===== config.mk =====
export PLATFORM = ihp-sg13g2
export DESIGN_NAME = adc_conv_sequencer
export DESIGN_NICKNAME = d
export VERILOG_FILES = /design/src/rtl/adc_seq_pkg.sv /design/src/rtl/adc_serial_shifter.sv /design/src/rtl/adc_conv_sequencer.sv
export SDC_FILE = /design/constraint.sdc
export NUM_CORES = 1
export LEC_CHECK = 0
export ABC_CLOCK_PERIOD_IN_PS = 2300
export BUFFER_PORTS_ARGS = -buffer_cell sg13g2_buf_2
export CELL_PAD_IN_SITES_DETAIL_PLACEMENT = 0
export CELL_PAD_IN_SITES_GLOBAL_PLACEMENT = 1
export CORE_MARGIN = 18
export CORE_UTILIZATION = 48
export CTS_BUF_LIST = sg13g2_buf_2
export CTS_CLUSTER_DIAMETER = 30
export DETAILED_ROUTE_END_ITERATION = 6
export PLACE_DENSITY = 0.92
export SLEW_MARGIN = 40
export SYNTH_ARGS = -nofsm -noshare
export SYNTH_HDL_FRONTEND = slang
export SYNTH_SLANG_ARGS = --single-unit

===== constraint.sdc =====
create_clock -name clk -period 2.3 [get_ports clk]
set_input_delay 0 -clock clk [delete_from_list [all_inputs] [get_ports clk]]
set_output_delay 0 -clock clk [all_outputs]
set_load 0.005 [all_outputs]

===== src/rtl/adc_seq_pkg.sv =====
// Shared types, default sizing and helpers for the SAR ADC conversion sequencer.
package adc_seq_pkg;

  localparam int unsigned RES_BITS_DEF = 12;
  localparam int unsigned CFG_BITS_DEF = 8;
  localparam int unsigned MAX_AVG_DEF  = 4;
  localparam int unsigned TMO_CYC_DEF  = 1024;
  localparam int unsigned IVL_W_DEF    = 16;

  typedef enum logic [2:0] {
    StIdle,
    StCfg,
    StStart,
    StWait,
    StRead,
    StGap
  } seq_state_e;

  function automatic logic [2:0] clamp_avg(input logic [2:0] avg, input int unsigned max_avg);
    if (32'(avg) > max_avg) begin
      clamp_avg = max_avg[2:0];
    end else begin
      clamp_avg = avg;
    end
  endfunction

endpackage


===== src/rtl/adc_serial_shifter.sv =====
// Shift register shared by config output and result input; MSB leaves first,
// serial input enters at the LSB end.
module adc_serial_shifter #(
  parameter int unsigned WIDTH = 12,
  parameter int unsigned CNT_W = 4
) (
  input  logic             clk,
  input  logic             rst,
  input  logic             load,
  input  logic [CNT_W-1:0] last_bit,
  input  logic [WIDTH-1:0] par_in,
  input  logic             sdi,
  output logic             sdo,
  output logic             active,
  output logic             done,
  output logic [WIDTH-1:0] par_out
);

  logic [WIDTH-1:0] shreg_q;
  logic [CNT_W-1:0] cnt_q;
  logic             active_q;

  always_ff @(posedge clk) begin
    if (rst) begin
      shreg_q  <= '0;
      cnt_q    <= '0;
      active_q <= 1'b0;
    end else if (load) begin
      shreg_q  <= par_in;
      cnt_q    <= last_bit;
      active_q <= 1'b1;
    end else if (active_q) begin
      shreg_q <= {shreg_q[WIDTH-2:0], sdi};
      cnt_q   <= cnt_q - 1'b1;
      if (cnt_q == '0) begin
        active_q <= 1'b0;
      end
    end
  end

  assign sdo     = shreg_q[WIDTH-1];
  assign active  = active_q;
  assign done    = active_q & (cnt_q == '0);
  // Includes the bit being sampled this cycle, so the word is complete on done.
  assign par_out = {shreg_q[WIDTH-2:0], sdi};

endmodule


===== src/rtl/adc_conv_sequencer.sv =====
// Sequencer for the SAR ADC macro: config load, conversion starts, serial result
// readout, 2^n averaging and a valid/ready result port with sticky error flags.
module adc_conv_sequencer
  import adc_seq_pkg::*;
#(
  parameter int unsigned RES_BITS = RES_BITS_DEF,
  parameter int unsigned CFG_BITS = CFG_BITS_DEF,
  parameter int unsigned MAX_AVG  = MAX_AVG_DEF,
  parameter int unsigned TMO_CYC  = TMO_CYC_DEF,
  parameter int unsigned IVL_W    = IVL_W_DEF
) (
  input  logic                clk,
  input  logic                rst,
  input  logic                enable,
  input  logic                single,
  input  logic                go,
  input  logic [CFG_BITS-1:0] cfg_word,
  input  logic                cfg_upd,
  input  logic [2:0]          avg_log2,
  input  logic [IVL_W-1:0]    interval,
  output logic                adc_conv_start,
  input  logic                adc_conv_finish,
  output logic                adc_load,
  output logic                adc_dati,
  input  logic                adc_dato,
  output logic [RES_BITS-1:0] res_data,
  output logic                res_valid,
  input  logic                res_ready,
  output logic                overrun,
  output logic                timeout,
  input  logic                clr_flags,
  output logic                busy
);

  localparam int unsigned SH_W    = (RES_BITS > CFG_BITS) ? RES_BITS : CFG_BITS;
  localparam int unsigned CNT_W   = $clog2(SH_W);
  localparam int unsigned ACC_W   = RES_BITS + MAX_AVG;
  localparam int unsigned SCNT_W  = MAX_AVG + 1;
  localparam int unsigned TMO_W   = $clog2(TMO_CYC + 1);

  seq_state_e          state_q;
  logic                cfg_pend_q;
  logic                cfg_run_q;
  logic                busy_q;
  logic                conv_start_q;
  logic                fin_q;
  logic [TMO_W-1:0]    tmo_q;
  logic [IVL_W-1:0]    gap_q;
  logic [2:0]          avg_q;
  logic [SCNT_W-1:0]   samp_cnt_q;
  logic [ACC_W-1:0]    acc_q;
  logic [RES_BITS-1:0] res_data_q;
  logic                res_valid_q;
  logic                overrun_q;
  logic                timeout_q;

  logic                sh_load;
  logic [CNT_W-1:0]    sh_last;
  logic [SH_W-1:0]     sh_par_in;
  logic                sh_sdo;
  logic                sh_active;
  logic                sh_done;
  logic [SH_W-1:0]     sh_par_out;

  logic                fin_rise;
  logic                cfg_load;
  logic                rd_load;
  logic [ACC_W-1:0]    acc_sum;
  logic [SCNT_W-1:0]   samp_nxt;
  logic                win_done;
  logic [RES_BITS-1:0] res_new;
  logic                new_res;
  logic                hs;

  always_comb begin
    fin_rise  = adc_conv_finish & ~fin_q;
    cfg_load  = (state_q == StCfg) & ~cfg_run_q;
    rd_load   = (state_q == StWait) & fin_rise;
    sh_load   = cfg_load | rd_load;
    sh_last   = (state_q == StCfg) ? CNT_W'(CFG_BITS - 1) : CNT_W'(RES_BITS - 1);
    // Config word is left-aligned so its MSB is the first bit out.
    sh_par_in = SH_W'(cfg_word) << (SH_W - CFG_BITS);
    acc_sum   = acc_q + ACC_W'(RES_BITS'(sh_par_out));
    samp_nxt  = samp_cnt_q + 1'b1;
    win_done  = samp_nxt >= (SCNT_W'(1) << avg_q);
    res_new   = RES_BITS'(acc_sum >> avg_q);
    new_res   = (state_q == StRead) & sh_done & win_done;
    hs        = res_valid_q & res_ready;
  end

  adc_serial_shifter #(
    .WIDTH (SH_W),
    .CNT_W (CNT_W)
  ) u_shifter (
    .clk      (clk),
    .rst      (rst),
    .load     (sh_load),
    .last_bit (sh_last),
    .par_in   (sh_par_in),
    .sdi      (adc_dato),
    .sdo      (sh_sdo),
    .active   (sh_active),
    .done     (sh_done),
    .par_out  (sh_par_out)
  );

  always_ff @(posedge clk) begin
    if (rst) begin
      state_q      <= StCfg;
      cfg_pend_q   <= 1'b1;
      cfg_run_q    <= 1'b0;
      busy_q       <= 1'b0;
      conv_start_q <= 1'b0;
      fin_q        <= 1'b0;
      tmo_q        <= '0;
      gap_q        <= '0;
      avg_q        <= '0;
      samp_cnt_q   <= '0;
      acc_q        <= '0;
      res_data_q   <= '0;
      res_valid_q  <= 1'b0;
      overrun_q    <= 1'b0;
      timeout_q    <= 1'b0;
    end else begin
      fin_q        <= adc_conv_finish;
      conv_start_q <= 1'b0;
      busy_q       <= 1'b1;
      if (cfg_upd) begin
        cfg_pend_q <= 1'b1;
      end
      // Flag sets below are later in the block, so a same-cycle set beats the clear.
      if (clr_flags) begin
        overrun_q <= 1'b0;
        timeout_q <= 1'b0;
      end

      if (new_res) begin
        if (res_valid_q & ~res_ready) begin
          overrun_q <= 1'b1;
        end else begin
          res_data_q  <= res_new;
          res_valid_q <= 1'b1;
        end
      end else if (hs) begin
        res_valid_q <= 1'b0;
      end

      unique case (state_q)
        StIdle: begin
          if (cfg_pend_q) begin
            state_q <= StCfg;
          end else if (enable & (go | ~single | (samp_cnt_q != '0))) begin
            // A window interrupted by a config reload resumes without a new go.
            state_q      <= StStart;
            conv_start_q <= 1'b1;
          end else begin
            busy_q <= 1'b0;
          end
        end
        StCfg: begin
          if (cfg_load) begin
            cfg_run_q  <= 1'b1;
            cfg_pend_q <= cfg_upd;
          end else if (sh_done) begin
            cfg_run_q <= 1'b0;
            state_q   <= StIdle;
            busy_q    <= 1'b0;
          end
        end
        StStart: begin
          tmo_q <= TMO_W'(TMO_CYC);
          if (samp_cnt_q == '0) begin
            avg_q <= clamp_avg(avg_log2, MAX_AVG);
          end
          state_q <= StWait;
        end
        StWait: begin
          if (fin_rise) begin
            state_q <= StRead;
          end else if (tmo_q <= TMO_W'(1)) begin
            timeout_q  <= 1'b1;
            acc_q      <= '0;
            samp_cnt_q <= '0;
            state_q    <= StIdle;
            busy_q     <= 1'b0;
          end else begin
            tmo_q <= tmo_q - 1'b1;
          end
        end
        StRead: begin
          if (sh_done) begin
            gap_q <= interval;
            if (win_done) begin
              acc_q      <= '0;
              samp_cnt_q <= '0;
              if (single) begin
                state_q <= StIdle;
                busy_q  <= 1'b0;
              end else begin
                state_q <= StGap;
              end
            end else begin
              acc_q      <= acc_sum;
              samp_cnt_q <= samp_nxt;
              state_q    <= StGap;
            end
          end
        end
        StGap: begin
          if (~enable | cfg_pend_q) begin
            state_q <= StIdle;
            busy_q  <= 1'b0;
          end else if (gap_q <= IVL_W'(1)) begin
            state_q      <= StStart;
            conv_start_q <= 1'b1;
          end else begin
            gap_q <= gap_q - 1'b1;
          end
        end
        default: begin
          state_q <= StIdle;
        end
      endcase
    end
  end

  assign adc_conv_start = conv_start_q;
  assign adc_load       = sh_active;
  assign adc_dati       = sh_sdo & (state_q == StCfg);
  assign res_data       = res_data_q;
  assign res_valid      = res_valid_q;
  assign overrun        = overrun_q;
  assign timeout        = timeout_q;
  assign busy           = busy_q;

endmodule


==> impl_results.md, run 1 <==
* Critical Path, Cell by Cell: a21o_1, a221oi_1, o21ai_1, a221oi_1, buf_1, xnor2_1, inv_1, mux4_1, nand2_1, nand3_1, a21oi_1
* Aggregate global-route resource usage at about 8%
* Final wirelength at ~21000 um
* Cell taking the most area after synthesis: dfrbpq_1
* Max-fanout violation count at 1
* Layout net count at between 1000 and 1500
* Vias/cell at a little under 6
* Initial DRC count at 326
* Pre-antenna DRT Iters at 4
* Status: finished with violations
* Critical path type: flop to flop
* Root Driver: buf_2
* Die area at ~0.036 mm2
* R2r worst-path depth at 11
* Worst-skew pair later-pin latency at between 300 and 400 ps
* Yosys warns at 1
* Worst setup SP type: flop
* Final HPWL DP at 16600 um
* Critical path's slowest cell: a221oi_1
* Most used cell, CP: a221oi_1
* Tap cells at 0
* RSZ-0062 raised after global routing: no
* Row count at 40
* Antenna violations before repair at 0
* Num CTS Buffers at 17
* I/O pin count at 56
* Antenna cells at 0
* Largest net degree at the start of global routing at 17
* Failing checks: fanout limit
* CTS resizes at 0
* Wire per inst at ~21 um
* Hold path depth at 6
* Hold slack at about 110 ps
* Final min period at 2090 ps
* First-pass GRT wire length at between 30000 and 40000 um
* Seq/Total Area, Yosys at about two fifths
* Global route overflow at 0
* Worst-Margin Slew at approximately 460 ps
* Worst slew margin at 81.7%
* Post-Route Setup TNS at 0 ps
* Util after Layout at between 50% and 60%
* Max stage delay on crit path at between 200 and 300 ps
* Cell Area, Synth at 0.0114 mm2
* CTS tree: built
* Register bit count reported by yosys at 90
* Main synth FF type: dfrbpq_1
* Fraction of layout cells with a size suffix above 1 at under 10%
* Pwr dens at approximately 230 mW/mm2
* Vias in the first global route at around 6000
* Distinct cell type count after synthesis at 35
* GPL Wtd Cong at 0.487
* Hold Vio Cnt, Final at 0
* Ranking of synthesized cells by area: dfrbpq_1 (39%), nor2_1 (7.5%), o21ai_1 (6.4%)
* Die Y at 190 um
* Gate Count Post-Synth at 812
* Critical Path AT at ~2300 ps
* Crit path capture type: flop
* Multi-input combinational cell area at 0.00617 mm2
* Starting Density at between 40 and 50%
* CORE AREA at 0.0232 mm2
* Avg Cell Area, Syn at ~14 um2
* Final ANT Viol Nets at 0
* Hold Crit Class: input pin to flop
* Via count at between 5000 and 6000
* Setup ws final at 208 ps
* Buffers on Ports at 55
* Clk buf depth at 2
* WP data required at 2510 ps
* Reg area at roughly 0.0044 mm2
* Final period utilization at between 90% and 100%
* Residual DRC count at 0
* Commonest non-fill, non-tap cell in the layout: nor2_1
* Most frequent cells in the layout: nor2_1 (117), dfrbpq_1 (90), tiehi (90)
* Die W at 190 um
* Area grow syn2layout at 15.3%
* Max Freq at between 0.4 and 0.5 GHz
* Setup violation total in the final timing report at 0
* H-tree lvl count at 4
* Leakage at a little under 700 nW
* Worst-path clk slew at 70 ps
* Area fraction of the dominant cell type after synthesis at ~39%
* Max capacitance violation total at 0
* Final Skew at 16.3 ps
* Slew Viols, Final at 0
* Worst Path Max Fanout at 6
* VDD IR max at 0.00264 V
* Clock tree sinks at 90
* Fillers at 1345
* Worst slack, placed at 203 ps
==> stage by stage <==
| stage | power, W | cells | cell area [um2] |
|---|---|---|---|
| after floorplan | 0.00242 | 901 | 12000 |
| after global placement | 0.00249 | 938 | 12300 |
| after detailed placement | 0.00249 | 938 | 12300 |
| after CTS | 0.00300 | 998 | 13100 |
| after global routing | 0.00310 | 999 | 13100 |
| final | 0.00298 | 999 | 13100 |
==> power breakdown <==
| group | internal [W] | total (W) | switching, W |
|---|---|---|---|
| combinational | 0.000146 | 0.000324 | 0.000178 |
| clock | 0.000152 | 0.000493 | 0.000341 |
| sequential | 0.00214 | 0.00216 | 0.0000266 |
==> synth_stat cells (all sizes together) (12+ instances only) <==
cell	count
xnor2	24
or2	13
nand2b	20
a22oi	32
xor2	13
dfrbpq	90
nand3	25
nor3	35
a221oi	14
a21oi	66
nor2	117
buf	72
mux2	18
o21ai	80
nand2	61
and2	18
nor4	12
a21o	14
nor2b	19
inv	29
==> critical path, delay by kind of cell, from the launching register on <==
kind | cells | cell delay, ps
DFF | 1 | 240
and+or+nand+nor | 2 | 140
xor gates and xnor gates | 1 | 190
buffers and inverters | 2 | 280
AOI/OAI and AO/OA | 5 | 860
muxes | 1 | 250
==> final timing paths <==
kind | start | end | slack, ps
min reg2reg | res_data[8]$_SDFFE_PP0P_ | res_data[8]$_SDFFE_PP0P_ | 310
max | acc_q[0]$_SDFFE_PP0P_ | res_data[0]$_SDFFE_PP0P_ | 210
max reg2reg | acc_q[0]$_SDFFE_PP0P_ | res_data[0]$_SDFFE_PP0P_ | 210
min | go | adc_conv_start$_SDFF_PP0_ | 110
==> sequential cells by signal, summed over array words and instances, names as in the netlist <==
register,cells
gap_q,16
res_data,12
u_shifter.shreg_q,12
busy,1
overrun,1
state_q,3
acc_q,16
res_valid,1
tmo_q,11
fin_q,1
cfg_run_q,1
u_shifter.cnt_q,4
u_shifter.active,1
samp_cnt_q,4
avg_q,3
cfg_pend_q,1
timeout,1
adc_conv_start,1
==> repair_timing <==
action | in CTS | in global routing
hold endpoints to repair | 45 | 0
setup buffers | 0 | 1
endpoints found under the setup margin | 0 | 8
hold buffers | 37 | 0
==> area by class of cell <==
class | instances | share of cell area [%]
multi-input cells | 620 | 47.1
clock inverters | 6 | 0.249
inverters | 29 | 1.21
flip-flops and latches | 90 | 33.7
tie cells | 90 | 4.99
repair buffers | 147 | 11.6
clock buffers | 17 | 1.18
==> layer usage <==
metal / routed length, um / global-route usage, % / vias up
Metal5: 18 / 0 / -
Metal2: 10800 / 19.3 / 2612
Metal4: 630 / 0 / 4
Metal1: - / - / 3157
Metal3: 9750 / 13.4 / 133
==> logic make-up after synthesis <==
kind of cell	share of synthesized area [%]
muxes	4.55
other	0.0639
and+or+nand+nor	27.0
AOI/OAI and AO/OA	18.1
buffers and inverters	6.76
xor gates and xnor gates	4.73
DFF	38.8
Note: power is estimated with default switching activity, not from simulation.
==> run 2: changes to the inputs <==
--- a/config.mk
+++ b/config.mk
@@ -5,7 +5,7 @@
 export SDC_FILE = /design/constraint.sdc
 export NUM_CORES = 1
 export LEC_CHECK = 0
-export ABC_CLOCK_PERIOD_IN_PS = 2300
+export ABC_CLOCK_PERIOD_IN_PS = 2200
 export BUFFER_PORTS_ARGS = -buffer_cell sg13g2_buf_2
 export CELL_PAD_IN_SITES_DETAIL_PLACEMENT = 0
 export CELL_PAD_IN_SITES_GLOBAL_PLACEMENT = 1
==> constraint.sdc (replaced) <==
create_clock -name clk -period 2.2 [get_ports clk]
set_input_delay 0 -clock clk [delete_from_list [all_inputs] [get_ports clk]]
set_output_delay 0 -clock clk [all_outputs]
set_load 0.005 [all_outputs]
==> run 2 against run 1 <==
Effect of this change: the flow still finishes with violations (fanout limit); total power grew 4.7%; clock power grew 5.7%; first-iteration DRC count grew 2.5%; clock skew decreased by 1.2 ps; hold slack worse by 49 ps; wire length rose by 1.4%.
==> impl_results.md, run 2 (synthesis results as in run 1) <==
* Status: finished with violations
* Failing checks: fanout limit
* Final Skew at 15.1 ps
* Final period utilization at 94.3%
* Max Freq at ~0.48 GHz
* Hold Crit Class: input pin to flop
* Slew Viols, Final at 0
* CTS tree: built
* Global route overflow at 0
* Die Y at 190 um
* Pre-antenna DRT Iters at 4
* Worst setup SP type: flop
* Buffers on Ports at 55
* Tap cells at 0
* WL Metal3 at a little under 10000 um
* Vias in the first global route at roughly 6000
* WP data required at ~2500 ps
* Largest net degree at the start of global routing at 17
* Metal2 wire length at roughly 11000 um
* Critical Path AT at roughly 2300 ps
* Antenna violations before repair at 0
* Hold Vio Cnt, Final at 0
* Leakage at 678 nW
* Residual DRC count at 0
* Final Non-Filler Cells at approximately 1000
* Via count at 5940
* Post-Route Setup TNS at 0 ps
* Commonest non-fill, non-tap cell in the layout: nor2_1
* Wire per inst at roughly 21 um
* Num CTS Buffers at 17
* Critical path type: flop to flop
* Dpl cells at between 900 and 1000
* Setup violation total in the final timing report at 0
* Max-fanout violation count at 1
* Worst Path Max Fanout at 7
* Most frequent cells in the layout: nor2_1 (117), dfrbpq_1 (90), tiehi (90)
* Layout net count at approximately 1000
* Worst slew margin at about 80%
* Final min period at roughly 2100 ps
* Worst-path clk slew at roughly 70 ps
* H-tree lvl count at 4
* Die W at 190 um
* Row count at 40
* VDD IR max at roughly 0.0054 V
* Antenna cells at 0
* Clock tree sinks at 90
* Worst-Margin Slew at between 400 and 500 ps
* Root Driver: buf_2
* R2r worst-path depth at 13
* Final wirelength at approximately 22000 um
* Vias/cell at slightly below 6
* Max capacitance violation total at 0
* Biggest regs: acc_q: 16 flops, gap_q: 16 flops
* Final ANT Viol Nets at 0
* First-pass GRT wire length at between 30000 and 40000 um
* Area grow syn2layout at 15.6%
* GPL Wtd Cong at around 0.49
* Worst-skew pair later-pin latency at about 360 ps
* Metal4 WL post-DR at 718 um
* Hold path depth at 6
* Clk buf depth at 2
* Util after Layout at 56.7%
* Starting Density at between 40% and 50%
* I/O pin count at 56
* CORE AREA at between 0.02 and 0.025 mm2
* Fraction of layout cells with a size suffix above 1 at approximately 8%
* Die area at ~0.036 mm2
* Initial DRC count at ~330
* Pwr dens at 238 mW/mm2
* Crit path capture type: flop
* Final HPWL DP at around 17000 um
* Aggregate global-route resource usage at 8.08%
-- run 2: cell count changes in the layout (fill, tap and decap cells not counted) --
cell | previous run | this run
buf_1 | 51 | 60
dlygate4sd3_1 | 37 | 35
buf_4 | 1 | 0
nor4_1 | 11 | 10
nor4_2 | 1 | 2
-- run 2: stage by stage --
stage | hold slack [ps] | worst slack, ps | cell area, um2 | total power, W
finish | 55.9 | 126 | 13100 | 0.00312
global route | 27.4 | -10.9 | 13100 | 0.00324
CTS | 33.4 | 46.5 | 13100 | 0.00314
detailed placement | 172 | 73.2 | 12300 | 0.00260
global placement | 165 | 176 | 12300 | 0.00260
floorplan | 90.1 | 376 | 12000 | 0.00253
-- run 2: power breakdown --
group | internal, W | switching [W]
sequential | 0.00223 | 0.0000295
combinational | 0.000154 | 0.000183
clock | 0.000160 | 0.000361
-- run 2: path summary, 6_finish.rpt --
| path | startpoint | endpoint | slack [ps] |
|---|---|---|---|
| setup reg to reg | acc_q[0]$_SDFFE_PP0P_ | res_data[9]$_SDFFE_PP0P_ | 130 |
| hold reg to reg | res_data[9]$_SDFFE_PP0P_ | res_data[9]$_SDFFE_PP0P_ | 310 |
| setup / recovery | acc_q[0]$_SDFFE_PP0P_ | res_data[9]$_SDFFE_PP0P_ | 130 |
| hold / removal | go | adc_conv_start$_SDFF_PP0_ | 60 |
-- run 2: final cells by class --
cell class / count / area (um2)
Tie cell: 90 / 653
Multi-Input combinational cell: 620 / 6180
Sequential cell: 90 / 4410
Inverter: 29 / 158
Clock inverter: 6 / 32.7
Clock buffer: 17 / 154
Fill cell: 1328 / 10000
Timing Repair Buffer: 153 / 1530
-- run 2: per-layer routing --
metal,global-route usage [%],share of wire (%)
Metal2,20.0,52
Metal3,13.1,45
Metal4,0,3.3
Metal5,0,0.13
-- run 2: timing repair --
action                     in CTS  in global routing
hold endpoints to repair       46                  0
hold buffers                   35                  0
setup buffers                   0                  5
gates resized for setup         0                  1
setup endpoints to repair       0                 10
-- run 2: critical path: stages, from the launching register on --
cell and delay (ps):
dfrbpq_1 260, a21o_1 140, a221oi_1 80, buf_2 120, nor2_1 110, a221oi_1 90, buf_2 100, a221oi_1 200
nand2b_2 180, buf_1 110, nand2_2 120, a221oi_1 170, and4_1 210, o21ai_1 70
==> run 3: changes to the inputs <==
--- a/config.mk
+++ b/config.mk
@@ -6,15 +6,15 @@
 export NUM_CORES = 1
 export LEC_CHECK = 0
 export ABC_CLOCK_PERIOD_IN_PS = 2200
-export BUFFER_PORTS_ARGS = -buffer_cell sg13g2_buf_2
 export CELL_PAD_IN_SITES_DETAIL_PLACEMENT = 0
 export CELL_PAD_IN_SITES_GLOBAL_PLACEMENT = 1
 export CORE_MARGIN = 18
-export CORE_UTILIZATION = 48
+export CORE_UTILIZATION = 51
 export CTS_BUF_LIST = sg13g2_buf_2
 export CTS_CLUSTER_DIAMETER = 30
 export DETAILED_ROUTE_END_ITERATION = 6
-export PLACE_DENSITY = 0.92
+export DONT_BUFFER_PORTS = 1
+export PLACE_DENSITY = 0.93
 export SLEW_MARGIN = 40
 export SYNTH_ARGS = -nofsm -noshare
 export SYNTH_HDL_FRONTEND = slang
==> constraint.sdc (replaced) <==
create_clock -name clk -period 2.2 [get_ports clk]
set_input_delay 0.11 -clock clk [delete_from_list [all_inputs] [get_ports clk]]
set_output_delay 0.11 -clock clk [all_outputs]
set_load 0.005 [all_outputs]
==> run 3 against run 2 <==
Effect of this change: the flow still finishes with violations (fanout limit); clock-buffer cell count unchanged; clock skew down 1.4 ps; non-clock buffer count down 42; final area fell by 2.8%; cell count shrank 4.2%; wire length grew 4.1%; utilization is 1.5 points higher; maximum frequency fell by 1.3%; clock power is essentially flat; sequential power is essentially flat; global-route usage is 0.61 points higher; sequential cell count did not move; critical path type unchanged; largest cell class unchanged; largest power group unchanged; highest routed layer unchanged.
==> impl_results.md, run 3 (synthesis results as in run 1) <==
* CTS tree: built
* VDD IR max at ~0.005 V
* Final period utilization at 95.5%
* Vias in the first global route at around 5800
* Final ANT Viol Nets at 0
* Starting Density at between 50% and 60%
* Biggest regs: acc_q: 16 flops, gap_q: 16 flops
* Tap cells at 0
* Critical path type: flop to flop
* Max-fanout violation count at 1
* Fillers at about 1200
* Row count at 39
* Clock tree sinks at 90
* Setup ws final at around 99 ps
* Failing checks: fanout limit
* Pre-antenna DRT Iters at 5
* Slew Viols, Final at 0
* Commonest non-fill, non-tap cell in the layout: nor2_1
* H-tree lvl count at 4
* GR Layer Usage Metal4 at less than 1%
* Global route overflow at 0
* Gr busiest metal: Metal2
* Worst slew margin at a little over four fifths
* Via count at 6068
* Residual DRC count at 0
* Antenna violations before repair at 0
* Die area at 0.0343 mm2
* Hold path depth at 5
* Worst-path clk slew at ~70 ps
* I/O pin count at 56
* Layout net count at around 1000
* Num CTS Buffers at 17
* Largest net degree at the start of global routing at 74
* Vias/cell at ~6.3
* Worst Path Max Fanout at 4
* Fraction of layout cells with a size suffix above 1 at 3.22%
* Clk buf depth at 2
* Status: finished with violations
* Most frequent cells in the layout: nor2_1 (115), tiehi (90), dfrbpq_1 (89)
* Area grow syn2layout at 12.4%
* GPL Wtd Cong at ~0.48
* Wire per inst at 23.3 um
* WP data required at 2410 ps
* Metal2 Use GR at 21.6%
* Global Route Metal3 Usage at ~14%
* CORE AREA at approximately 0.022 mm2
* Final Skew at between 10 and 15 ps
* Leakage at 626 nW
* Die W at ~190 um
* Buffers on Ports at 0
* R2r worst-path depth at 13
* Initial DRC count at between 400 and 500
* Critical Path AT at around 2300 ps
* Worst setup SP type: flop
* First-pass GRT wire length at around 35000 um
* Root Driver: buf_2
* Max Freq at ~0.48 GHz
* Pwr dens at 244 mW/mm2
* Worst slack, placed at 57.5 ps
* Hold slack at 71.3 ps
* Final HPWL DP at 16300 um
* Hold Crit Class: input pin to flop
* Final min period at 2100 ps
* Final wirelength at roughly 22000 um
* Worst-Margin Slew at around 420 ps
* Setup violation total in the final timing report at 0
* Crit path capture type: flop
* Post-Route Setup TNS at 0 ps
* Antenna cells at 0
* Worst-skew pair later-pin latency at approximately 360 ps
* Die Y at between 150 and 200 um
* Hold Vio Cnt, Final at 0
* Aggregate global-route resource usage at approximately 8.7%
* Max capacitance violation total at 0
-- run 3: through the flow --
| step | util, % | std cells | total power (W) | cell area (um2) |
|---|---|---|---|---|
| floorplan | - | 901 | 0.00253 | 12000 |
| global placement | 53.6 | 878 | 0.00255 | 11800 |
| detailed placement | 53.6 | 878 | 0.00256 | 11800 |
| CTS | 57.2 | 938 | 0.00312 | 12500 |
| global route | 58.2 | 963 | 0.00323 | 12800 |
| finish | 58.2 | 963 | 0.00311 | 12800 |
-- run 3: path summary, 6_finish.rpt --
kind | start | endpoint | slack [ps]
worst max-delay path | acc_q[1]$_SDFFE_PP0P_ | res_data[11]$_SDFFE_PP0P_ | 100
worst min-delay path | adc_dato | acc_q[1]$_SDFFE_PP0P_ | 70
worst max register to register | acc_q[1]$_SDFFE_PP0P_ | res_data[11]$_SDFFE_PP0P_ | 100
worst min register to register | res_data[0]$_SDFFE_PP0P_ | res_data[0]$_SDFFE_PP0P_ | 320
-- run 3: where the power goes --
group	switching [W]	total, W	internal (W)
combinational	0.000184	0.000326	0.000142
sequential	0.0000296	0.00226	0.00223
clock	0.000362	0.000522	0.000160
total	0.000576	0.00311	0.00253
-- run 3: critical path, stage by stage (launching register included) --
cell      delay, ps
dfrbpq_1        220
a21o_1          130
a221oi_1        180
buf_2           140
o21ai_1          70
a221oi_1        220
buf_2           130
nand2_1          70
a21o_1          160
xnor2_1         170
buf_2           140
mux2_1          110
a22oi_1          80
a221oi_1        120
-- run 3: final cells by class --
class / instances / area, um2 / area share (%)
multi-input combinational: 620 / 6190 / 48.5
sequential: 90 / 4410 / 34.6
timing repair buffer: 111 / 1160 / 9.10
tie: 90 / 653 / 5.12
inverter: 29 / 158 / 1.24
clock buffer: 17 / 154 / 1.21
clock inverter: 6 / 32.7 / 0.256
-- run 3: metal layers --
layer	vias up	routed length (um)
Metal4	3	1230
Metal2	2750	11200
Metal3	225	9950
Metal1	3090	-
Metal5	-	20
-- run 3: repair_timing --
action	4_1_cts	5_1_grt
endpoints found under the setup margin	0	7
setup buffers	0	13
resized for setup	0	5
hold buffers	37	1
endpoints found under the hold margin	76	3
